File: src/rtl/spi_arb_pkg.sv
// Shared definitions for the SPI bus arbiter: FSM encoding, requester count,
// counter width, parameter defaults and timer load-value helpers.
package spi_arb_pkg;

   localparam int NREQ               = 2;
   localparam int CNT_W              = 16;
   localparam int GAP_CYCLES_DEF     = 8;
   localparam int TIMEOUT_CYCLES_DEF = 65535;

   typedef enum logic [1:0] {
      ST_IDLE  = 2'd0,
      ST_OWNED = 2'd1,
      ST_BUSY  = 2'd2,
      ST_GAP   = 2'd3
   } state_e;

   // cs_n is high for the GAP state plus the one IDLE arbitration cycle, so the
   // GAP state itself runs gap-1 cycles (never fewer than one). The timer
   // expires on its zero count, hence the extra -1.
   function automatic logic [CNT_W-1:0] gap_load(input int gap);
      if (gap <= 2) return '0;
      return CNT_W'(gap - 2);
   endfunction

   // Watchdog counts the spi_start cycle as BUSY cycle 0; expiry is detected in
   // BUSY cycle cycles-1 so the timeout pulse appears cycles clocks after spi_start.
   function automatic logic [CNT_W-1:0] timeout_load(input int cycles);
      if (cycles <= 1) return '0;
      return CNT_W'(cycles - 1);
   endfunction

endpackage

File: src/rtl/spi_arb_timer.sv
// Shared down-counter for the GAP interval and the BUSY watchdog.
// load_i has priority over dec_i; zero_o flags the terminal count.
module spi_arb_timer
   import spi_arb_pkg::*;
(
   input  logic             clk_i,
   input  logic             rst_ni,
   input  logic             load_i,
   input  logic [CNT_W-1:0] load_val_i,
   input  logic             dec_i,
   output logic             zero_o
);

   logic [CNT_W-1:0] cnt_q;
   logic [CNT_W-1:0] cnt_d;

   // Next count: reload, or step down until the terminal count.
   always_comb begin
      cnt_d = cnt_q;
      if (load_i) begin
         cnt_d = load_val_i;
      end else if (dec_i && (cnt_q != '0)) begin
         cnt_d = cnt_q - CNT_W'(1);
      end
   end

   // Count register.
   always_ff @(posedge clk_i or negedge rst_ni) begin
      if (!rst_ni) cnt_q <= '0;
      else         cnt_q <= cnt_d;
   end

   assign zero_o = (cnt_q == '0);

endmodule

File: src/rtl/spi_bus_arbiter.sv
// Two-requester arbiter in front of a shared SPI byte engine and SD card chip
// select. Round-robin ownership, optional bus lock across bytes, enforced
// cs_n-high gap between owners and a per-byte watchdog.
//
//   state    | meaning
//   ---------+------------------------------------------------------------
//   ST_IDLE  | no owner, cs_n high, arbitrating pending requests
//   ST_OWNED | owner holds cs_n low, waiting for its start pulse
//   ST_BUSY  | byte in flight on the engine, watchdog running
//   ST_GAP   | ownership released, cs_n held high before re-arbitration
module spi_bus_arbiter
   import spi_arb_pkg::*;
#(
   parameter int GAP_CYCLES     = GAP_CYCLES_DEF,
   parameter int TIMEOUT_CYCLES = TIMEOUT_CYCLES_DEF
)
(
   input  logic            clk_i,
   input  logic            rst_ni,
   input  logic [NREQ-1:0] req_i,
   input  logic [NREQ-1:0] lock_i,
   input  logic [NREQ-1:0] start_i,
   input  logic [7:0]      tx_data0_i,
   input  logic [7:0]      tx_data1_i,
   output logic [NREQ-1:0] gnt_o,
   output logic [NREQ-1:0] done_o,
   output logic [7:0]      rx_data_o,
   output logic            timeout_err_o,
   output logic            spi_start_o,
   output logic [7:0]      spi_data_in_o,
   input  logic            spi_done_i,
   input  logic [7:0]      spi_data_out_i,
   output logic            cs_n_o
);

   localparam logic [CNT_W-1:0] GAP_LD = gap_load(GAP_CYCLES);
   localparam logic [CNT_W-1:0] TO_LD  = timeout_load(TIMEOUT_CYCLES);

   state_e          state_q, state_d;
   logic [NREQ-1:0] gnt_q, gnt_d;
   logic [NREQ-1:0] done_q, done_d;
   logic            owner_q, owner_d;
   logic            prio_q, prio_d;
   logic [7:0]      rx_data_q, rx_data_d;
   logic            timeout_q, timeout_d;
   logic            spi_start_q, spi_start_d;
   logic [7:0]      spi_data_in_q, spi_data_in_d;

   logic            tmr_load;
   logic [CNT_W-1:0] tmr_val;
   logic            tmr_dec;
   logic            tmr_zero;
   logic            win;

   spi_arb_timer u_timer (
      .clk_i      (clk_i),
      .rst_ni     (rst_ni),
      .load_i     (tmr_load),
      .load_val_i (tmr_val),
      .dec_i      (tmr_dec),
      .zero_o     (tmr_zero)
   );

   // Round-robin pick: a lone requester wins, a tie goes to prio_q.
   always_comb begin
      if (req_i == 2'b11) win = prio_q;
      else                win = req_i[1];
   end

   // Next-state and registered-output logic.
   always_comb begin
      state_d       = state_q;
      gnt_d         = gnt_q;
      owner_d       = owner_q;
      prio_d        = prio_q;
      done_d        = '0;
      rx_data_d     = rx_data_q;
      timeout_d     = 1'b0;
      spi_start_d   = 1'b0;
      spi_data_in_d = spi_data_in_q;
      tmr_load      = 1'b0;
      tmr_val       = '0;
      tmr_dec       = 1'b0;
      unique case (state_q)
         ST_IDLE: begin
            if (req_i != '0) begin
               owner_d = win;
               prio_d  = ~win;
               gnt_d   = 2'b01 << win;
               state_d = ST_OWNED;
            end
         end
         ST_OWNED: begin
            if (start_i[owner_q]) begin
               spi_start_d   = 1'b1;
               spi_data_in_d = owner_q ? tx_data1_i : tx_data0_i;
               tmr_load      = 1'b1;
               tmr_val       = TO_LD;
               state_d       = ST_BUSY;
            end else if (!lock_i[owner_q]) begin
               gnt_d    = '0;
               tmr_load = 1'b1;
               tmr_val  = GAP_LD;
               state_d  = ST_GAP;
            end
         end
         ST_BUSY: begin
            // Completion wins over a watchdog expiry in the same cycle.
            if (spi_done_i) begin
               rx_data_d = spi_data_out_i;
               done_d    = 2'b01 << owner_q;
               if (lock_i[owner_q]) begin
                  state_d = ST_OWNED;
               end else begin
                  gnt_d    = '0;
                  tmr_load = 1'b1;
                  tmr_val  = GAP_LD;
                  state_d  = ST_GAP;
               end
            end else if (tmr_zero) begin
               rx_data_d = 8'hFF;
               done_d    = 2'b01 << owner_q;
               timeout_d = 1'b1;
               gnt_d     = '0;
               tmr_load  = 1'b1;
               tmr_val   = GAP_LD;
               state_d   = ST_GAP;
            end else begin
               tmr_dec = 1'b1;
            end
         end
         ST_GAP: begin
            if (tmr_zero) state_d = ST_IDLE;
            else          tmr_dec = 1'b1;
         end
         default: state_d = ST_IDLE;
      endcase
   end

   // State and output registers.
   always_ff @(posedge clk_i or negedge rst_ni) begin
      if (!rst_ni) begin
         state_q       <= ST_IDLE;
         gnt_q         <= '0;
         done_q        <= '0;
         owner_q       <= 1'b0;
         prio_q        <= 1'b0;
         rx_data_q     <= '0;
         timeout_q     <= 1'b0;
         spi_start_q   <= 1'b0;
         spi_data_in_q <= '0;
      end else begin
         state_q       <= state_d;
         gnt_q         <= gnt_d;
         done_q        <= done_d;
         owner_q       <= owner_d;
         prio_q        <= prio_d;
         rx_data_q     <= rx_data_d;
         timeout_q     <= timeout_d;
         spi_start_q   <= spi_start_d;
         spi_data_in_q <= spi_data_in_d;
      end
   end

   assign gnt_o         = gnt_q;
   assign done_o        = done_q;
   assign rx_data_o     = rx_data_q;
   assign timeout_err_o = timeout_q;
   assign spi_start_o   = spi_start_q;
   assign spi_data_in_o = spi_data_in_q;
   assign cs_n_o        = ~|gnt_q;

endmodule

File: config.mk
export PLATFORM = ihp-sg13g2
export DESIGN_NAME = spi_bus_arbiter
export DESIGN_NICKNAME = d
export VERILOG_FILES = /design/src/rtl/spi_arb_pkg.sv /design/src/rtl/spi_arb_timer.sv /design/src/rtl/spi_bus_arbiter.sv
export SDC_FILE = /design/constraint.sdc
export NUM_CORES = 1
export LEC_CHECK = 0
export ABC_CLOCK_PERIOD_IN_PS = 1500
export BUFFER_PORTS_ARGS = -buffer_cell sg13g2_buf_2
export CORE_MARGIN = 24
export CORE_UTILIZATION = 55
export CTS_BUF_LIST = sg13g2_buf_2 sg13g2_buf_4 sg13g2_buf_8
export DETAILED_ROUTE_END_ITERATION = 6
export PLACE_DENSITY = 0.89
export RECOVER_POWER = 50
export SLEW_MARGIN = 10
export SYNTH_ARGS = -nofsm -noshare
export SYNTH_HDL_FRONTEND = slang
export SYNTH_SLANG_ARGS = --single-unit
File: constraint.sdc
create_clock -name clk_i -period 1.5 [get_ports clk_i]
set_input_delay 0.3 -clock clk_i [delete_from_list [all_inputs] [get_ports clk_i]]
set_output_delay 0.3 -clock clk_i [all_outputs]
set_load 0.02 [all_outputs]
==> results of run 1 <==
## final timing paths
path                                            endpoint                         start  depth (start not counted)  slack [ns]
max in group asynchronous            owner_q$_DFFE_PN0P_                        rst_ni                          4        0.53
min                             rx_data_o[5]$_DFFE_PN0P_             spi_data_out_i[5]                          3        0.23
max reg2reg                u_timer.cnt_q[14]$_DFFE_PN0P_  u_timer.cnt_q[1]$_DFFE_PN0P_                          7        0.14
max                        u_timer.cnt_q[14]$_DFFE_PN0P_  u_timer.cnt_q[1]$_DFFE_PN0P_                          7        0.14
min in group asynchronous  u_timer.cnt_q[13]$_DFFE_PN0P_                        rst_ni                          1        0.39
min reg2reg                 spi_data_in_o[4]$_DFFE_PN0P_  spi_data_in_o[4]$_DFFE_PN0P_                          2        0.29
## metrics by stage
stage | setup TNS, ns | hold WS (ns) | power (uW) | setup WS (ns) | area, um^2
finish | 0 | 0.226 | 4420 | 0.140 | 4780
global route | 0 | 0.215 | 4700 | 0.0205 | 4780
CTS | 0 | 0.219 | 4400 | 0.00211 | 4740
detailed placement | -0.136 | 0.278 | 3910 | -0.0560 | 4570
global placement | 0 | 0.271 | 3830 | 0.0129 | 4570
floorplan | 0 | 0.275 | 3400 | 0.290 | 3990
## layout by cell type, fill, tap and decap left out, drive strengths merged
| cell | instances |
|---|---|
| a22oi | 18 |
| nand4 | 3 |
| and3 | 1 |
| nand3b | 5 |
| nand2 | 23 |
| and2 | 9 |
| or3 | 1 |
| inv | 38 |
| or2 | 4 |
| a21o | 4 |
| buf | 99 |
| nor4 | 3 |
| or4 | 3 |
| nand2b | 6 |
| a21oi | 24 |
| nor2b | 4 |
| o21ai | 22 |
| nand3 | 6 |
| mux2 | 5 |
| a221oi | 4 |
| nor3 | 8 |
| nor2 | 14 |
| dfrbpq | 42 |
## final cells by class
type / count / area (um^2)
sequential: 42 / 2060
fill: 337 / 1960
multi-input combinational: 167 / 1630
timing repair buffer: 90 / 757
inverter: 32 / 174
clock buffer: 9 / 131
clock inverter: 6 / 32.7
## layer usage
layer   global-route usage, %  wire length [um]
Metal2                   15.7              3980
Metal3                   10.1              3730
Metal4                  0.234               490
Metal5                      0                 0
## sequential cells by signal, indices dropped and copies added (netlist names)
signal         flops
timeout_err_o      1
spi_data_in_o      8
gnt_o              2
state_q            2
prio_q             1
rx_data_o          8
u_timer.cnt_q     16
spi_start_o        1
owner_q            1
done_o             2
## what timing repair did
action	CTS	global route
setup buffers	0	7
setup endpoints to repair	1	23
gates resized for setup	0	1
pin swaps	1	4
## power breakdown
| part | internal, uW | switching, uW |
|---|---|---|
| clock | 232 | 257 |
| combinational | 628 | 879 |
| sequential | 2180 | 236 |
| total | 3040 | 1370 |
## tightest hold or removal path, stage by stage
cell and delay, ns:
buf_2 0.06, inv_1 0.03, a22oi_1 0.04
## cell families (layout without fill, tap and decap cells)
group                  count (synthesis)  in the layout
buffers and inverters                 42            137
and+or+nand+nor                       90             90
DFF                                   42             42
AOI/OAI and AO/OA                     72             72
muxes                                  5              5
==> flow_metrics.env, run 1 <==
export IMPL_crit_buf_inv=2
export IMPL_path_delay_family="simple AND/OR/NAND/NOR gates"
export IMPL_synth_xor_area_share_pct=0
export IMPL_clock_path_buffers=2
export IMPL_ir_worst_vdd_uv=9530
export IMPL_cts_tree="built"
export IMPL_first_global_vias=2063
export IMPL_cts_root_buf="buf_4"
export IMPL_synth_top_cell_area_share_pct=51.6
export IMPL_dpl_hpwl_mm=6.40
export IMPL_final_hold_viol_count=0
export IMPL_synth_area_um2=3990
export IMPL_htreeDepth=3
export IMPL_grt_total_usage_pct=6.34
export IMPL_synth_commonest_cells="42 x dfrbpq_1, 32 x inv_1, 24 x a21oi_1, 22 x nand2_1, 22 x o21ai_1"
export IMPL_grt_pass1_wl_mm=12.7
export IMPL_slew_viol_final=0
export IMPL_final_cells=346
export IMPL_syn_avg_cell_area_um2=15.9
export IMPL_io_buffers=55
export IMPL_ys_flop_type="dfrbpq_1"
export IMPL_cp_max_fo=7
export IMPL_start_util_pct=59.1
export IMPL_area_growth_pct=20.0
export IMPL_antenna_found_initial=0
export IMPL_synth_distinct_cells=29
export IMPL_core_um2=6740
export IMPL_drc=0
export IMPL_synth_compound_area_share_pct=18.1
export IMPL_synth_area_leader_cell="dfrbpq_1"
export IMPL_die_x_um=133
export IMPL_dieHeight_um=133
export IMPL_clk_pin_slew_ns=0.05
export IMPL_layout_min_cycle_time_ns=1.36
export IMPL_synth_most_common_cell="dfrbpq_1"
export IMPL_cts_buffers=9
export IMPL_critPathArrivalTime_ns=1.45
export IMPL_vias=2117
export IMPL_fp_row_count=21
export IMPL_start_kind="register"
export IMPL_viasPerCell=6.12
export IMPL_setup_viol=0
export IMPL_diodes=0
export IMPL_clk_latency_ns=0.23
export IMPL_netlist_instances=251
export IMPL_synth_comb_area_leader="simple AND/OR/NAND/NOR gates"
export IMPL_dieArea_um2=17700
export IMPL_power_density_nw_per_um2=923
export IMPL_synth_seq_cells=42
export IMPL_setup_worst_path_class="reg -> reg"
export IMPL_synth_simple_area_share_pct=20.5
export IMPL_power_leakage_uw=0.147
export IMPL_rsz0062_at_grt="false"
export IMPL_initialDrtViolationCount=174
export IMPL_drive_gt1_share_pct=17.9
export IMPL_final_util_pct=70.9
export IMPL_status="finished, final reports clean"
export IMPL_routed_wl_mm=8.20
export IMPL_cts_hold_fix_buffers=0
export IMPL_cp_slowest_cell="nor4_2"
export IMPL_slew_headroom_pct=86.1
export IMPL_dr_pass1_iters=4
export IMPL_gp_congestion=0.563
export IMPL_ant_nets=0
export IMPL_ys_seq_area_share_pct=51.6
export IMPL_synthesis_nets=284
export IMPL_taps=0
export IMPL_critPathMaxStageDelay_ns=0.24
export IMPL_crit_chain="nor4_2 -> and3_2 -> a221oi_1 -> buf_8 -> buf_1 -> nand3b_1 -> nand4_1"
export IMPL_final_nets=375
export IMPL_required_ns=1.59
export IMPL_synth_area_top_cells="dfrbpq_1 52%, a21oi_1 5.5%, o21ai_1 5.0%, a22oi_1 4.9%, inv_1 4.4%"
export IMPL_hold_class="in -> reg"
export IMPL_cts_sinks=42
export IMPL_dpl_cell_count=324
export IMPL_wl_per_cell_um=23.7
export IMPL_cap_violations=0
export IMPL_max_freq_mhz=735
export IMPL_ys_warn_count=1
export IMPL_io_pin_count=56
export IMPL_finClkSkew_ns=0.00410
export IMPL_grt_max_degree=9
export IMPL_tightest_slew_ns=0.348
export IMPL_period_share_pct=90.7
export IMPL_muxShareOfSynthArea_pct=2.28
export IMPL_endpoint_kind="register"
export IMPL_drv_fanout=0
export IMPL_grt_overflow=0
No activity file was read; power rests on OpenSTA's default activity.
==> run 2, diff against run 1 <==
--- a/config.mk
+++ b/config.mk
@@ -5,7 +5,7 @@
 export SDC_FILE = /design/constraint.sdc
 export NUM_CORES = 1
 export LEC_CHECK = 0
-export ABC_CLOCK_PERIOD_IN_PS = 1500
+export ABC_CLOCK_PERIOD_IN_PS = 1400
 export BUFFER_PORTS_ARGS = -buffer_cell sg13g2_buf_2
 export CORE_MARGIN = 24
 export CORE_UTILIZATION = 55
==> constraint.sdc (replaced) <==
create_clock -name clk_i -period 1.4 [get_ports clk_i]
set_input_delay 0.14 -clock clk_i [delete_from_list [all_inputs] [get_ports clk_i]]
set_output_delay 0.14 -clock clk_i [all_outputs]
set_load 0.02 [all_outputs]
==> flow_metrics.env, run 2 (synthesis gave the netlist of run 1 again) <==
export IMPL_clk_latency_ns=0.23
export IMPL_grt_total_usage_pct=6.33
export IMPL_initialDrtViolationCount=189
export IMPL_cp_max_fo=8
export IMPL_die_x_um=133
export IMPL_power_density_nw_per_um2=994
export IMPL_finClkSkew_ns=0.00554
export IMPL_viasPerCell=6.10
export IMPL_final_cell_mix="45 x buf_2, 42 x dfrbpq_1, 42 x buf_1"
export IMPL_ant_nets=0
export IMPL_whs_ns=0.0692
export IMPL_final_nets=373
export IMPL_multi_input_area_um2=1650
export IMPL_slew_viol_final=0
export IMPL_critPathArrivalTime_ns=1.43
export IMPL_hold_class="in -> reg"
export IMPL_final_util_pct=70.8
export IMPL_highest_layer="Metal4"
export IMPL_diodes=0
export IMPL_wl_per_cell_um=23.9
export IMPL_tightest_slew_ns=0.321
export IMPL_largest_register="u_timer.cnt_q"
export IMPL_routed_wl_mm=8.21
export IMPL_final_hold_viol_count=0
export IMPL_final_common_cell="buf_2"
export IMPL_period_share_pct=94.5
export IMPL_dieArea_um2=17700
export IMPL_setup_worst_path_class="reg -> reg"
export IMPL_status="finished, final reports clean"
export IMPL_dieHeight_um=133
export IMPL_drc=0
export IMPL_routed_wl_metal3_mm=3.78
export IMPL_grt_overflow=0
export IMPL_required_ns=1.50
export IMPL_layout_min_cycle_time_ns=1.32
export IMPL_filler_cell_count=322
export IMPL_seqCellArea_um2=2060
export IMPL_drive_gt1_share_pct=17.7
export IMPL_fp_row_count=21
export IMPL_core_um2=6740
export IMPL_cts_root_buf="buf_4"
export IMPL_io_buffers=55
export IMPL_grt_pass1_wl_mm=12.6
export IMPL_htreeDepth=3
export IMPL_setup_viol=0
export IMPL_io_pin_count=56
export IMPL_power_leakage_uw=0.151
export IMPL_clock_path_buffers=2
export IMPL_endpoint_kind="register"
export IMPL_drv_fanout=0
export IMPL_antenna_found_initial=0
export IMPL_start_util_pct=59.1
export IMPL_taps=0
export IMPL_slew_headroom_pct=87.2
export IMPL_cts_buffers=9
export IMPL_cap_violations=0
export IMPL_cts_tree="built"
export IMPL_cts_sinks=42
export IMPL_timing_setup_tns_ns=0
export IMPL_dr_pass1_iters=4
export IMPL_gp_congestion=0.571
export IMPL_dr_wl_metal4_um=366
export IMPL_start_kind="register"
export IMPL_grt_max_degree=9
export IMPL_max_freq_mhz=756
export IMPL_first_global_vias=2099
export IMPL_dpl_hpwl_mm=6.57
export IMPL_cts_hold_fix_buffers=0
export IMPL_final_cells=344
export IMPL_dpl_cell_count=325
export IMPL_largest_reg_flops=16
export IMPL_vias=2098
export IMPL_area_growth_pct=19.8
export IMPL_clk_pin_slew_ns=0.05
export IMPL_ir_worst_vdd_uv=5920
export IMPL_drt_metal2_wl_mm=4.07
export IMPL_dp_slack_ns=0.0427
export IMPL_setup_slack_ns=0.0776
## run 2: cell types whose count changed in the layout (fill, tap and decap cells not counted), sizes merged
cell / change
buf: -2
## run 2: final cells by class
cell class,count,area share (%)
sequential,42,43.1
multi-input combinational,167,34.4
timing repair buffer,88,15.4
inverter,32,3.65
clock buffer,9,2.73
clock inverter,6,0.684
## run 2: final timing paths
path | endpoint | cells past startpoint | from | slack (ns)
max reg2reg | u_timer.cnt_q[10]$_DFFE_PN0P_ | 6 | u_timer.cnt_q[0]$_DFFE_PN0P_ | 0.08
min reg2reg | spi_data_in_o[2]$_DFFE_PN0P_ | 2 | spi_data_in_o[2]$_DFFE_PN0P_ | 0.29
min in group asynchronous | u_timer.cnt_q[0]$_DFFE_PN0P_ | 1 | rst_ni | 0.21
max | u_timer.cnt_q[10]$_DFFE_PN0P_ | 6 | u_timer.cnt_q[0]$_DFFE_PN0P_ | 0.08
max in group asynchronous | gnt_o[1]$_DFFE_PN0P_ | 3 | rst_ni | 0.65
min | rx_data_o[1]$_DFFE_PN0P_ | 3 | spi_data_out_i[1] | 0.07
## run 2: through the flow
stage	power (uW)	instance area, um^2
after detailed placement	4230	4600
final	4750	4780
after floorplan	3640	3990
after global routing	5040	4780
after global placement	4150	4600
after CTS	4750	4760
## run 2: routing by layer
| layer | GRT usage, % | vias up |
|---|---|---|
| Metal3 | 10.3 | 86 |
| Metal1 | - | 1085 |
| Metal4 | 0.104 | 0 |
| Metal2 | 15.5 | 927 |
| Metal5 | 0 | - |
## run 2: power by group
part | internal [uW] | switching, uW
clock network | 249 | 271
registers | 2340 | 256
logic | 682 | 951
total | 3270 | 1480
## run 2: repair_timing
item | 4_1_cts | 5_1_grt
endpoints found under the setup margin | 0 | 23
setup buffers | 0 | 4
endpoints found under the hold margin | 0 | 0
gates resized for setup | 0 | 4
## run 2: worst max-delay path, cell delays in order, from the launching register on
cell and delay [ns]:
dfrbpq_1 0.24, nor4_2 0.18, and3_2 0.23, a221oi_1 0.15
buf_1 0.15, a221oi_1 0.17, o21ai_1 0.08
==> run 3, diff against run 2 <==
--- a/config.mk
+++ b/config.mk
@@ -12,7 +12,6 @@
 export CTS_BUF_LIST = sg13g2_buf_2 sg13g2_buf_4 sg13g2_buf_8
 export DETAILED_ROUTE_END_ITERATION = 6
 export PLACE_DENSITY = 0.89
-export RECOVER_POWER = 50
 export SLEW_MARGIN = 10
 export SYNTH_ARGS = -nofsm -noshare
 export SYNTH_HDL_FRONTEND = slang
==> flow_metrics.env, run 3 (synthesis gave the netlist of run 1 again) <==
export IMPL_drc=0
export IMPL_critPathArrivalTime_ns=1.42
export IMPL_cts_tree="built"
export IMPL_gp_congestion=0.571
export IMPL_grt_max_degree=9
export IMPL_p_sw_share_pct=30.9
export IMPL_final_nets=373
export IMPL_max_freq_mhz=760
export IMPL_layout_min_cycle_time_ns=1.32
export IMPL_ant_nets=0
export IMPL_first_global_vias=2099
export IMPL_core_um2=6740
export IMPL_setup_slack_ns=0.0836
export IMPL_hold_class="in -> reg"
export IMPL_die_x_um=133
export IMPL_dpl_hpwl_mm=6.57
export IMPL_setup_worst_path_class="reg -> reg"
export IMPL_endpoint_kind="register"
export IMPL_cts_buffers=9
export IMPL_grt_overflow=0
export IMPL_final_cell_mix="58 x buf_2, 42 x dfrbpq_1, 38 x inv_1"
export IMPL_intPower_uw=3290
export IMPL_final_common_cell="buf_2"
export IMPL_worstHoldStart="spi_data_out_i[1]"
export IMPL_wl_per_cell_um=23.9
export IMPL_timing_setup_tns_ns=0
export IMPL_power_density_nw_per_um2=991
export IMPL_ir_worst_vdd_uv=5900
export IMPL_taps=0
export IMPL_area_growth_pct=20.6
export IMPL_drv_fanout=0
export IMPL_status="finished, final reports clean"
export IMPL_vias=2101
export IMPL_whs_ns=0.0720
export IMPL_tightest_slew_ns=0.321
export IMPL_ff2ff_path_depth=6
export IMPL_dieHeight_um=133
export IMPL_grt_pass1_wl_mm=12.6
export IMPL_io_pin_count=56
export IMPL_holdPathStages=3
export IMPL_routed_wl_mm=8.23
export IMPL_worstReg2RegEnd="u_timer.cnt_q[10]$_DFFE_PN0P_"
export IMPL_initialDrtViolationCount=162
export IMPL_setup_viol=0
export IMPL_htreeDepth=3
export IMPL_reg2reg_slack_ns=0.08
export IMPL_antenna_found_initial=0
export IMPL_diodes=0
export IMPL_clkPwrFrac_pct=10.9
export IMPL_slew_headroom_pct=87.2
export IMPL_fp_row_count=21
export IMPL_grt_total_usage_pct=6.33
export IMPL_fin_total_pwr_uw=4770
export IMPL_whs_endpoint="rx_data_o[1]$_DFFE_PN0P_"
export IMPL_finClkSkew_ns=0.00500
export IMPL_drive_gt1_share_pct=21.8
export IMPL_final_cells=344
export IMPL_dp_slack_ns=0.0427
export IMPL_clock_path_buffers=2
export IMPL_dpl_cell_count=325
export IMPL_period_share_pct=94.0
export IMPL_power_leakage_uw=0.152
export IMPL_clk_pin_slew_ns=0.05
export IMPL_final_hold_viol_count=0
export IMPL_dr_pass1_iters=4
export IMPL_clk_latency_ns=0.23
export IMPL_cp_max_fo=8
export IMPL_io_buffers=55
export IMPL_required_ns=1.50
export IMPL_p_comb_share_pct=34.7
export IMPL_cts_sinks=42
export IMPL_power_frac_seq_pct=54.5
export IMPL_largest_register="u_timer.cnt_q"
export IMPL_start_util_pct=59.1
export IMPL_dieArea_um2=17700
export IMPL_start_kind="register"
export IMPL_slew_viol_final=0
export IMPL_viasPerCell=6.11
export IMPL_largest_reg_flops=16
export IMPL_cap_violations=0
export IMPL_cts_root_buf="buf_4"
export IMPL_switchingPower_uw=1470
export IMPL_r2r_start="u_timer.cnt_q[0]$_DFFE_PN0P_"
==> run 3: cell types whose count changed in the layout (fill, tap and decap cells not counted) <==
cell   delta
buf_4     +1
buf_2    +13
buf_1    -14
==> run 3: metrics by stage <==
stage,area (um^2),utilization (%)
after CTS,4760,70.6
after global placement,4600,68.2
final,4810,71.3
after global routing,4810,71.3
after detailed placement,4600,68.2
after floorplan,3990,-
==> run 3: critical path, stage by stage (launching register included) <==
cell      delay [ns]
dfrbpq_1        0.24
nor4_2          0.18
and3_2          0.23
a221oi_1        0.16
buf_1           0.15
a221oi_1        0.16
o21ai_1         0.08
==> run 3: final cells by class <==
class	instances	area (um^2)
clock buffer	9	131
clock inverter	6	32.7
fill	312	1940
inverter	32	174
multi-input combinational	167	1650
sequential	42	2060
timing repair buffer	88	767
==> run 3: power groups by stage <==
stage / logic (uW) / registers (uW) / clock network (uW)
2_1_floorplan: 955 / 2690 / 0
3_3_place_gp: 1570 / 2580 / 0
3_5_place_dp: 1630 / 2600 / 0
4_1_cts: 1640 / 2580 / 529
5_1_grt: 1850 / 2640 / 577
6_report: 1650 / 2600 / 517
==> run 3: worst max path at each step <==
stage | from | to | slack [ns] | cells after the start
final | u_timer.cnt_q[0]$_DFFE_PN0P_ | u_timer.cnt_q[10]$_DFFE_PN0P_ | 0.08 | 6
after global routing | u_timer.cnt_q[0]$_DFFE_PN0P_ | u_timer.cnt_q[0]$_DFFE_PN0P_ | -0.01 | 6
after CTS | u_timer.cnt_q[8]$_DFFE_PN0P_ | u_timer.cnt_q[0]$_DFFE_PN0P_ | 0.03 | 6
after detailed placement | u_timer.cnt_q[8]$_DFFE_PN0P_ | u_timer.cnt_q[14]$_DFFE_PN0P_ | 0.04 | 6
after global placement | u_timer.cnt_q[8]$_DFFE_PN0P_ | u_timer.cnt_q[10]$_DFFE_PN0P_ | 0.11 | 6
after floorplan | u_timer.cnt_q[0]$_DFFE_PN0P_ | u_timer.cnt_q[10]$_DFFE_PN0P_ | 0.19 | 8
==> run 3: repair_timing <==
action,4_1_cts,5_1_grt
setup buffers,0,4
hold buffers,0,0
setup endpoints to repair,0,23
endpoints found under the hold margin,0,0
resized for setup,0,4
==> run 3: per-layer routing <==
layer	global-route usage, %	up-vias	wire length, um
Metal1	-	1087	-
Metal2	15.5	930	4030
Metal3	10.3	84	3800
Metal4	0.104	0	403
Metal5	0	-	0
